File: src/rtl/bp_ckpt_queue_pkg.sv
// Shared widths and checkpoint entry layout for the branch-prediction checkpoint queue.
package bp_ckpt_queue_pkg;
  localparam int GSHARE_GHSR_WIDTH = 8;
  localparam int BP_CKPT_DEPTH     = 8;

  typedef struct packed {
    logic [31:0]                  pc;
    logic [GSHARE_GHSR_WIDTH-1:0] ghsr;
    logic                         predict_taken;
  } bp_ckpt_entry_t;
endpackage

File: src/rtl/bp_ckpt_queue.sv
// In-order queue of predicted-branch checkpoints: up to two pushes per cycle from
// fetch, one pop per cycle at resolve, flush clears everything.
module bp_ckpt_queue
  import bp_ckpt_queue_pkg::*;
#(
  parameter int DEPTH = BP_CKPT_DEPTH
) (
  input  logic                          clk,
  input  logic                          reset,
  input  logic                          IF_push0_valid,
  input  logic                          IF_push1_valid,
  input  logic [31:0]                   IF_instr0_pc,
  input  logic [31:0]                   IF_instr1_pc,
  input  logic                          IF_instr0_predict_taken,
  input  logic                          IF_instr1_predict_taken,
  input  logic [GSHARE_GHSR_WIDTH-1:0]  IF_instr0_GHSR,
  input  logic [GSHARE_GHSR_WIDTH-1:0]  IF_instr1_GHSR,
  output logic                          ckpt_stall,
  input  logic                          EXE_resolve_valid,
  input  logic                          EXE_branch_taken,
  input  logic                          flush_valid,
  output logic                          head_valid,
  output logic [31:0]                   head_pc,
  output logic [GSHARE_GHSR_WIDTH-1:0]  head_GHSR,
  output logic                          head_predict_taken,
  output logic                          ckpt_mispredict,
  output logic [$clog2(DEPTH):0]        count
);
  localparam int PTR_W = $clog2(DEPTH);
  localparam int CNT_W = PTR_W + 1;

  bp_ckpt_entry_t       r_mem [DEPTH];
  logic [PTR_W-1:0]     r_head, r_tail;
  logic [CNT_W-1:0]     r_count;

  logic                 w_push_ok, w_wr0, w_wr1, w_pop;
  logic [CNT_W-1:0]     w_npush;
  logic [PTR_W-1:0]     w_tail_p1;
  bp_ckpt_entry_t       w_ent0, w_ent1, w_head_ent;

  // Stall depends only on registered occupancy so fetch sees it early in the cycle.
  assign ckpt_stall = (r_count > CNT_W'(DEPTH-2));
  assign head_valid = (r_count != '0);
  assign count      = r_count;

  assign w_push_ok = ~ckpt_stall & ~flush_valid & ~reset;
  assign w_wr0     = w_push_ok & (IF_push0_valid | IF_push1_valid);
  assign w_wr1     = w_push_ok & IF_push0_valid & IF_push1_valid;
  assign w_npush   = CNT_W'(w_wr0) + CNT_W'(w_wr1);
  assign w_pop     = EXE_resolve_valid & head_valid;
  assign w_tail_p1 = r_tail + PTR_W'(1);

  // A lone slot-1 branch still lands at tail so the queue stays dense.
  assign w_ent0 = IF_push0_valid ?
                  '{pc: IF_instr0_pc, ghsr: IF_instr0_GHSR, predict_taken: IF_instr0_predict_taken} :
                  '{pc: IF_instr1_pc, ghsr: IF_instr1_GHSR, predict_taken: IF_instr1_predict_taken};
  assign w_ent1 = '{pc: IF_instr1_pc, ghsr: IF_instr1_GHSR, predict_taken: IF_instr1_predict_taken};

  always_ff @(posedge clk) begin
    if (reset || flush_valid) begin
      r_head  <= '0;
      r_tail  <= '0;
      r_count <= '0;
    end else begin
      r_head  <= r_head + PTR_W'(w_pop);
      r_tail  <= r_tail + PTR_W'(w_npush);
      r_count <= r_count + w_npush - CNT_W'(w_pop);
    end
  end

  // Storage carries no reset; head fields are masked while the queue is empty.
  always_ff @(posedge clk) begin
    if (w_wr0) r_mem[r_tail]    <= w_ent0;
    if (w_wr1) r_mem[w_tail_p1] <= w_ent1;
  end

  assign w_head_ent         = r_mem[r_head];
  assign head_pc            = head_valid ? w_head_ent.pc            : '0;
  assign head_GHSR          = head_valid ? w_head_ent.ghsr          : '0;
  assign head_predict_taken = head_valid ? w_head_ent.predict_taken : 1'b0;
  assign ckpt_mispredict    = w_pop & (head_predict_taken != EXE_branch_taken);
endmodule

File: config.mk
export PLATFORM = asap7
export DESIGN_NAME = bp_ckpt_queue
export DESIGN_NICKNAME = d
export VERILOG_FILES = /design/src/rtl/bp_ckpt_queue_pkg.sv /design/src/rtl/bp_ckpt_queue.sv
export SDC_FILE = /design/constraint.sdc
export NUM_CORES = 1
export LEC_CHECK = 0
export BUFFER_PORTS_ARGS = -buffer_cell BUFx2_ASAP7_75t_R
export CORE_ASPECT_RATIO = 0.6
export CORE_UTILIZATION = 40
export CORNER = TC
export CTS_CLUSTER_SIZE = 20
export DETAILED_ROUTE_END_ITERATION = 6
export GPL_TIMING_DRIVEN = 0
export HOLD_SLACK_MARGIN = 6.0
export SETUP_SLACK_MARGIN = 50.0
export SLEW_MARGIN = 20
export SYNTH_ARGS = -nofsm -noshare
export SYNTH_HDL_FRONTEND = slang
export SYNTH_SLANG_ARGS = --single-unit
File: constraint.sdc
# times in ps, capacitances in fF
create_clock -name clk -period 330 [get_ports clk]
set_clock_uncertainty 15 [all_clocks]
set_input_delay 33 -clock clk [delete_from_list [all_inputs] [get_ports clk]]
set_output_delay 33 -clock clk [all_outputs]
set_load 5 [all_outputs]
After elaboration in Yosys (flattened, before gate mapping)
Memory sizes are Yosys's and may differ from the RTL's. A register that Yosys moved wholly into a read port is not among the register bits.
Index checks and enable logic that the tools add are counted.
Word-level totals
  register bits after elaboration: 10
  bits in writable memories: 328
  input bits: 89
  output and inout bits: 48
  memories kept: 1
Cells by class
  add/subtract/negate cells: 6
  order comparisons: 1
  equal/unequal tests: 1
  multiplexer cells: 9
  bitwise gates (word level): 11
  reductions and logical operators: 2
Memories
  r_mem: depth 8, bits a word 41, rd ports 1, clocked after Yosys merged registers in 1, wr ports 2, line bp_ckpt_queue.sv:32  | bp_ckpt_entry_t r_mem [DEPTH];
Operator list (count)
  two-way mux 41 bit: 1
  two-way mux 32 bit: 1
  two-way mux 8 bit: 1
  AND 1 bit: 7
  two-way mux 1 bit: 5
  adder 4 x 2 -> 4 bit: 1
  greater-than comparator 4 x 3 -> 1 bit, second input constant: 1
  nonzero test 4 bit: 1
  subtractor 4 x 1 -> 4 bit: 1
  adder 3 x 1 -> 3 bit: 1
  adder 3 x 1 -> 3 bit, second input constant: 1
  adder 3 x 2 -> 3 bit: 1
  two-way mux 3 bit: 1
  inverter 1 bit: 3
  adder 1 x 1 -> 2 bit: 1
  logical OR 1 bit: 1
  inequality test 1 bit: 1
  OR 1 bit: 1

Longest topological paths before layout
Gate-level depths: netlist (run 1).
  depth after elaboration: 9
  depth in mapped cells: 9
  mapped depth without buffers: 7

Worst setup path before layout (run 1)
Ideal clock, no wire load.
  path kind: register -> register
  start point: register r_count[2], in the netlist count[2]
  end point: memory r_mem[3][31] in the netlist's numbering
  setup time: 17.8 ps
  arrival time: 332.8 ps
  required time: 297.2 ps
  setup slack: -35.5 ps
  stages on the path, launching flop included: 9
  path buffers: 1
  path through: DFFHQNx1 OA31x2 AND3x1 NAND2x1 FAx1 AND2x2 BUFx2 OA211x2 AO21x2
RTL lines
  start: declaration: line bp_ckpt_queue.sv:34  | logic [CNT_W-1:0] r_count;
  start signal: assignment: line bp_ckpt_queue.sv:67  | r_count <= r_count + w_npush - CNT_W'(w_pop);
  end: declaration: line bp_ckpt_queue.sv:32

==> flow_summary.json, run 1 <==
{
  "cp_cell_sequence": "BUFx6f > INVx6 > BUFx6f > OA211x2 > OR3x1 > OA211x2 > BUFx4f",
  "crit_buf_inv": 4,
  "grt_max_degree": 21,
  "critPathMaxFanout": 10,
  "placed_area_um2": 286,
  "grt_overflow": 0,
  "p_leak_nw": 409,
  "core_um2": 657,
  "root_buffer": "BUFx8",
  "rr_endpoint": "r_mem[4][9]",
  "worstSetupStartpoint": "r_head[1]",
  "reg2regPathDepth": 10,
  "instances_no_fill": 2825,
  "setup_ws_ps": -94.8,
  "fmax_mhz": 2350,
  "crit_required_ps": 282,
  "timing.rr.start": "count[3]",
  "irDropWorstVdd_mv": 4.21,
  "final_core_util": 0.514,
  "initial_core_util": 0.407,
  "worst_pin_slew_ps": 88.1,
  "synth_area_per_cell_um2": 0.121,
  "track_usage": 0.144,
  "cts_num_sinks": 338,
  "multi_input_area_um2": 146,
  "synth_flop_cell": "DFFHQNx1",
  "setup_viol": 362,
  "io_buffers": 136,
  "wl_per_cell_um": 3.50,
  "syn-num-nets": 2302,
  "critPathMaxStageDelay_ps": 75,
  "synthDistinctLibCells": 36,
  "crit_arrival_ps": 377,
  "seq_area_frac_synth": 0.369,
  "hold_slack_ps": 10.9,
  "vias": 25000,
  "drc": 0,
  "rrSetupSlack_ps": -42,
  "drive_above_1_share": 0.454,
  "rows": 73,
  "ios": 137,
  "dieArea_um2": 779,
  "powerDensity_nw_per_um2": 8990,
  "seq_area_um2": 98.6,
  "netlist_instances": 2211,
  "path_clk_slew_ps": 16,
  "clock_latency_ps": 93,
  "cts_tree": "done",
  "fillers": 3342,
  "finalInstanceArea_um2": 338,
  "vias_per_cell": 8.86,
  "slew_violations": 0,
  "path_class": "reg2out",
  "final_nets": 2733,
  "final-hold-violation-count": 0,
  "period_share": 1.29,
  "async_flop_share": 0,
  "relSlewSlack": 0.725,
  "ys_ff_latch": 338,
  "start_kind": "flop",
  "postRouteAntennaNets": 0,
  "place_congestion": 0.605,
  "dr.pass1.iters": 4,
  "crit_family": "buffers and inverters",
  "hold_class": "in2reg",
  "dp.cells": 2530,
  "worst-path-stages": 7,
  "violations": "negative setup slack",
  "htree_levels": 1,
  "fin_crit_ps": 425,
  "die_x_um": 35.4,
  "drtIter0Drc": 532,
  "die_h_um": 22.0,
  "cts_made_buffers": 20,
  "dp_hpwl_um": 6230,
  "area_growth_pct": 26.3,
  "cp-end-kind": "output pin",
  "syn_area_um2": 267,
  "critical-path-slowest-cell": "DFFHQNx2",
  "crit_end": "head_pc[5]",
  "ys_warn_count": 1,
  "num_antenna_cells": 0,
  "status": "finished with violations",
  "grt_first_pass_wirelength_um": 13500,
  "maxCapViolCount": 0,
  "clk_path_buf_depth": 3,
  "wl_um": 9890,
  "grt_pass1_vias": 20900,
  "rsz0062_at_grt": "yes"
}
==> kinds of logic after synthesis <==
kind of cell	Yosys count	share of synthesized area
compound gates	971	0.388
xor+xnor	8	0.00480
flops	338	0.369
buf+inv	502	0.107
simple gates	390	0.130
fa+ha+maj	2	0.00153
==> cells in the final DEF, fill, tap and decap left out, types with 3 or more instances in the layout <==
| master | netlist | routed |
|---|---|---|
| AND2x2 | 54 | 49 |
| XNOR2x2 | 7 | 7 |
| BUFx2 | 178 | 307 |
| AO21x2 | 50 | 50 |
| BUFx16f | 0 | 18 |
| AND2x4 | 1 | 7 |
| OR3x1 | 41 | 41 |
| AO32x1 | 69 | 69 |
| DFFHQNx1 | 338 | 336 |
| AO221x1 | 41 | 41 |
| NAND2x1 | 130 | 120 |
| AND3x4 | 1 | 9 |
| AND4x2 | 0 | 4 |
| BUFx3 | 14 | 64 |
| AO22x1 | 123 | 54 |
| AO22x2 | 0 | 69 |
| OA211x2 | 260 | 260 |
| BUFx8 | 0 | 3 |
| AOI211x1 | 3 | 3 |
| INVx1 | 302 | 295 |
| NAND2x2 | 0 | 10 |
| BUFx4f | 1 | 19 |
| AO21x1 | 417 | 417 |
| AND4x1 | 7 | 3 |
| OR2x2 | 46 | 46 |
| NOR2x1 | 92 | 50 |
| BUFx12f | 0 | 53 |
| BUFx6f | 6 | 162 |
| NOR2x2 | 0 | 43 |
| INVx2 | 0 | 4 |
==> sequential cells by signal, summed over array words and instances (netlist names) <==
register / count
r_tail: 3
r_mem: 328
count: 4
r_head: 3
==> cells in the mapped netlist, types with 3 or more instances <==
| library cell | n | area share |
|---|---|---|
| AO21x1 | 417 | 0.14 |
| DFFHQNx1 | 338 | 0.37 |
| AO22x1 | 123 | 0.060 |
| AOI211x1 | 3 | 0.0020 |
| INVx1 | 302 | 0.049 |
| AND2x2 | 54 | 0.018 |
| NOR2x1 | 92 | 0.030 |
| AO32x1 | 69 | 0.030 |
| AO21x2 | 50 | 0.019 |
| BUFx3 | 14 | 0.0046 |
| OR2x2 | 46 | 0.015 |
| AND4x1 | 7 | 0.0027 |
| BUFx2 | 178 | 0.049 |
| AO221x1 | 41 | 0.022 |
| OA211x2 | 260 | 0.11 |
| AND3x1 | 8 | 0.0026 |
| NAND2x1 | 130 | 0.043 |
| BUFx6f | 6 | 0.0033 |
| OR3x1 | 41 | 0.013 |
| AND3x2 | 3 | 0.0011 |
| XNOR2x2 | 7 | 0.0042 |
==> metrics by stage <==
step | setup WS, ps | setup TNS (ps) | total power, mW
after global placement | -60.2 | -7330 | 2.12
after CTS | -89.0 | -7865 | 3.01
after floorplan | -10.3 | -799 | 1.99
after global routing | -99.7 | -12921 | 3.09
final | -94.8 | -10697 | 3.04
after detailed placement | -61.8 | -7500 | 2.13
==> layout make-up <==
type	count	share of cell area
Clock buffer	22	0.0190
Inverter	303	0.0400
Multi-Input combinational cell	1374	0.432
Tap cell	183	0.0158
Timing Repair Buffer	406	0.123
Sequential cell	338	0.292
Buffer	199	0.0775
==> worst min path at each step <==
stage,start,to,slack (ps),depth (start not counted)
floorplan,IF_instr1_predict_taken,r_mem[2][0],26,1
global placement,r_mem[7][14],r_mem[7][14],50,2
detailed placement,r_mem[7][5],r_mem[7][5],50,2
CTS,IF_instr0_pc[0],r_mem[5][9],7,4
global route,IF_instr0_GHSR[2],r_mem[5][3],9,4
finish,IF_instr0_predict_taken,r_mem[5][0],11,4
==> routing by layer <==
layer	track usage	wire length [um]
M7	0	0
M6	0	2
M5	0.0153	182
M4	0.0542	1660
M3	0.254	4050
M2	0.380	3990
==> worst reg2reg max path, stage delays in order (launching register included) <==
cell,delay (ps)
DFFHQNx1,59
BUFx3,26
OA31x2,39
BUFx3,24
AND4x1,34
BUFx6f,23
AND3x4,38
NOR2x2,25
BUFx6f,26
BUFx12f,31
AO21x1,23
==> where the power goes <==
part           switching, mW  internal (mW)
sequential            0.0604           1.40
combinational          0.338          0.395
clock                  0.432          0.411
total                  0.830           2.20
==> repair_timing <==
| action | 4_1_cts | 5_1_grt |
|---|---|---|
| pin swaps | 109 | 58 |
| setup buffers | 56 | 11 |
| endpoints found under the setup margin | 378 | 379 |
| gates cloned | 42 | 13 |
| gates resized for setup | 514 | 136 |
| hold buffers | 151 | 0 |
| hold endpoints to repair | 334 | 0 |
Power figures use the tool's default switching activity.
==> run 2: changes to the inputs <==
BUFFER_PORTS_ARGS = -buffer_cell BUFx4_ASAP7_75t_R   (was -buffer_cell BUFx2_ASAP7_75t_R)
==> flow_summary.json, run 2 (synthesis results as in run 1) <==
{
  "status": "finished with violations",
  "violations": "negative setup slack",
  "seqPwrFrac": 0.479,
  "drc": 0,
  "fmax_mhz": 2340,
  "htree_levels": 1,
  "hold_class": "in2reg",
  "worst_pin_slew_ps": 89.7,
  "dp_hpwl_um": 6190,
  "crit_arrival_ps": 379,
  "irDropWorstVdd_mv": 3.76,
  "io_buffers": 136,
  "dp_slack_ps": -68.0,
  "crit_buf_inv": 4,
  "switching_share": 0.270,
  "largest-register": "r_mem",
  "p_int_mw": 2.22,
  "critical-path-slowest-cell": "DFFHQNx1",
  "crit_required_ps": 282,
  "root_buffer": "BUFx8",
  "setup_viol": 374,
  "clock_power_share": 0.275,
  "rsz0062_at_grt": "yes",
  "place_congestion": 0.598,
  "area_growth_pct": 25.5,
  "combPwrFrac": 0.247,
  "start_kind": "flop",
  "grt_overflow": 0,
  "final-hold-violation-count": 0,
  "rr_endpoint": "r_mem[2][3]",
  "worst-path-stages": 8,
  "path_class": "reg2out",
  "grt_pass1_vias": 20600,
  "clock_latency_ps": 93,
  "core_um2": 657,
  "setup_ws_ps": -96.6,
  "grt_first_pass_wirelength_um": 13100,
  "path_clk_slew_ps": 17,
  "num_antenna_cells": 0,
  "die_x_um": 35.4,
  "critPathMaxStageDelay_ps": 59,
  "maxCapViolCount": 0,
  "crit_family": "buffers and inverters",
  "wl_per_cell_um": 3.46,
  "grt_max_degree": 21,
  "powerDensity_nw_per_um2": 9090,
  "wirelength_m2_um": 3840,
  "initial_core_util": 0.407,
  "rrSetupSlack_ps": -50,
  "p_sw_mw": 0.823,
  "fin_setup_tns_ps": -14097,
  "m3_length_um": 4030,
  "drtIter0Drc": 684,
  "timing.rr.start": "count[1]",
  "cts_tree": "done",
  "ios": 137,
  "vias_per_cell": 8.91,
  "cts_num_sinks": 338,
  "final_common_cell": "AO21x1",
  "dieArea_um2": 779,
  "final_cell_mix": "417 x AO21x1, 336 x DFFHQNx1, 293 x INVx1",
  "period_share": 1.29,
  "cp_cell_sequence": "BUFx6f > BUFx12f > BUFx12f > NAND2x1 > OA211x2 > OR3x1 > OA211x2 > BUFx6f",
  "postRouteAntennaNets": 0,
  "cts_made_buffers": 20,
  "die_h_um": 22.0,
  "worstSetupStartpoint": "r_head[0]",
  "relSlewSlack": 0.720,
  "dr.pass1.iters": 6,
  "largest_reg_flops": 328,
  "crit_end": "head_GHSR[2]",
  "slew_violations": 0,
  "fin_crit_ps": 427,
  "rows": 73,
  "final_nets": 2708,
  "reg2regPathDepth": 10,
  "clk_path_buf_depth": 3,
  "wl_m4_um": 1550,
  "vias": 24900,
  "drive_above_1_share": 0.432,
  "p_leak_nw": 404,
  "cp-end-kind": "output pin",
  "track_usage": 0.139,
  "wl_um": 9680,
  "critPathMaxFanout": 8
}
run 2: timing repair:
| item | 4_1_cts | 5_1_grt |
|---|---|---|
| gates resized for setup | 365 | 185 |
| hold buffers | 128 | 1 |
| pin swaps | 119 | 126 |
| endpoints found under the hold margin | 332 | 1 |
| setup buffers | 43 | 27 |
| endpoints found under the setup margin | 378 | 380 |
| gates cloned | 28 | 21 |
run 2: cell type report:
cell class | instances | area (um^2)
multi-input combinational | 1374 | 144
fill | 3426 | 322
inverter | 303 | 13.6
sequential | 338 | 98.6
buffer | 199 | 25.7
timing repair buffer | 381 | 42.0
clock buffer | 22 | 6.42
tap | 183 | 5.34
run 2: worst reg2reg max path, stage delays in order, from the launching register on:
cell	delay, ps
DFFHQNx1	54
BUFx6f	22
OA31x2	38
BUFx3	21
AND3x4	31
BUFx6f	19
BUFx12f	17
AND4x2	62
BUFx6f	36
AO32x1	29
AO21x1	17
run 2: worst min path at each step:
stage          cells after the start            to               startpoint
2_1_floorplan                      1   r_mem[2][0]  IF_instr1_predict_taken
3_3_place_gp                       2  r_mem[7][14]             r_mem[7][14]
3_5_place_dp                       2  r_mem[7][17]             r_mem[7][17]
4_1_cts                            4  r_mem[7][40]         IF_instr1_pc[31]
5_1_grt                            4  r_mem[5][24]         IF_instr0_pc[15]
6_report                           4   r_mem[5][7]        IF_instr0_GHSR[6]
run 2: routing by layer:
layer  track usage  part of all wire  vias up
M7               0                 0        -
M6         0.00236            0.0021        0
M5          0.0198             0.024       18
M4          0.0440              0.16      248
M3           0.249              0.42     2451
M2           0.363              0.40    13600
M1               -                 -     8605
run 2: power groups by stage:
stage / Clock, mW / Sequential [mW] / Combinational, mW
floorplan: 0 / 1.49 / 0.498
global placement: 0 / 1.50 / 0.645
detailed placement: 0 / 1.50 / 0.650
CTS: 0.831 / 1.46 / 0.726
global route: 0.865 / 1.46 / 0.777
finish: 0.836 / 1.46 / 0.751
run 2: metrics by stage:
stage / cell area [um^2] / power [mW] / hold WS [ps] / cells / util
after global placement: 290 / 2.14 / 49.6 / 2530 / 0.442
final: 335 / 3.05 / 11.7 / 2800 / 0.510
after floorplan: 271 / 1.99 / 26.2 / 2211 / -
after detailed placement: 290 / 2.15 / 49.6 / 2530 / 0.442
after CTS: 324 / 3.02 / 6.52 / 2751 / 0.493
after global routing: 335 / 3.10 / 7.31 / 2800 / 0.510
==> run 3: changes to the inputs <==
MAX_ROUTING_LAYER = M5   (was unset)
PLACE_DENSITY_LB_ADDON = 0.12   (was unset)
==> flow_summary.json, run 3 (synthesis results as in run 1) <==
{
  "seq_area_um2": 98.6,
  "fillers": 3348,
  "timing.rr.start": "count[1]",
  "maxCapViolCount": 0,
  "rsz0062_at_grt": "yes",
  "cts_num_sinks": 338,
  "wl_per_cell_um": 3.40,
  "irDropWorstVdd_mv": 3.99,
  "dp_hpwl_um": 6240,
  "cp-end-kind": "output pin",
  "status": "finished with violations",
  "largest-register": "r_mem",
  "num_antenna_cells": 0,
  "grt_overflow": 0,
  "relSlewSlack": 0.763,
  "final_cell_mix": "417 x AO21x1, 336 x DFFHQNx1, 295 x INVx1",
  "final_nets": 2689,
  "hold_class": "in2reg",
  "final_core_util": 0.504,
  "area_growth_pct": 23.8,
  "vias_per_cell": 8.78,
  "slew_violations": 0,
  "drc": 0,
  "crit_arrival_ps": 374,
  "track_usage": 0.180,
  "multi_input_area_um2": 143,
  "largest_reg_flops": 328,
  "setup_ws_ps": -91.8,
  "die_h_um": 22.0,
  "period_share": 1.28,
  "io_buffers": 136,
  "crit_required_ps": 282,
  "worstSetupStartpoint": "r_head[0]",
  "postRouteAntennaNets": 0,
  "powerDensity_nw_per_um2": 9180,
  "path_clk_slew_ps": 17,
  "dr.pass1.iters": 4,
  "root_buffer": "BUFx8",
  "final_common_cell": "AO21x1",
  "dp_slack_ps": -68.8,
  "clk_path_buf_depth": 3,
  "critPathMaxFanout": 8,
  "drive_above_1_share": 0.416,
  "ios": 137,
  "p_leak_nw": 389,
  "fin_setup_tns_ps": -14203,
  "setup_viol": 376,
  "place_congestion": 0.666,
  "cts_made_buffers": 20,
  "fin_crit_ps": 422,
  "worstHoldStart": "IF_instr0_GHSR[0]",
  "grt_max_degree": 21,
  "htree_levels": 1,
  "cts_tree": "done",
  "violations": "negative setup slack",
  "grt_first_pass_wirelength_um": 13100,
  "vias": 24400,
  "initial_core_util": 0.407,
  "dieArea_um2": 779,
  "wl_um": 9440,
  "hold_slack_ps": 12.9,
  "die_x_um": 35.4,
  "final-hold-violation-count": 0,
  "total_power_mw": 3.04,
  "start_kind": "flop",
  "clock_latency_ps": 91,
  "rows": 73,
  "path_class": "reg2out",
  "core_um2": 657,
  "fmax_mhz": 2370,
  "grt_pass1_vias": 20300,
  "worst_pin_slew_ps": 75.8,
  "drtIter0Drc": 703
}
[run 3: final timing paths]
kind         slack, ps           end  cells after the start
max                -92   head_pc[28]                      8
min                 13   r_mem[5][1]                      4
max reg2reg        -49   r_mem[1][2]                     11
min reg2reg         50  r_mem[1][13]                      2
[run 3: timing repair]
item | CTS | global route
hold buffers | 129 | 1
hold endpoints to repair | 331 | 1
setup endpoints to repair | 378 | 381
pin swaps | 75 | 44
resized for setup | 330 | 107
setup buffers | 34 | 37
cloned | 17 | 11
[run 3: metal layers]
layer,wire [um],vias up,global-route usage,part of all wire
M1,-,8564,-,-
M2,3960,13500,0.370,0.42
M3,4040,2159,0.253,0.43
M4,1270,176,0.0351,0.13
M5,167,0,0.0151,0.018
M6,0,0,-,0
M7,0,-,-,0
[run 3: stage by stage]
| stage | instance area (um^2) | std cells |
|---|---|---|
| global placement | 290 | 2530 |
| global route | 331 | 2781 |
| detailed placement | 290 | 2530 |
| floorplan | 271 | 2211 |
| CTS | 321 | 2732 |
| finish | 331 | 2781 |
[run 3: worst max-delay path, stage by stage, from the launching register on]
cell      delay [ps]
DFFHQNx1          58
BUFx6f            27
BUFx12f           22
BUFx12f           25
NAND2x1            9
OA211x2           35
OR3x1             31
OA211x2           40
BUFx6f            22
[run 3: area by class of cell]
cell class,count,share of cell area
Buffer,199,0.0777
Clock buffer,22,0.0194
Inverter,303,0.0408
Multi-Input combinational cell,1372,0.433
Sequential cell,338,0.298
Tap cell,183,0.0161
Timing Repair Buffer,364,0.115
[run 3: power by group]
group	total, mW	internal (mW)	switching, mW
clock	0.841	0.411	0.430
combinational	0.738	0.405	0.333
sequential	1.46	1.40	0.0589
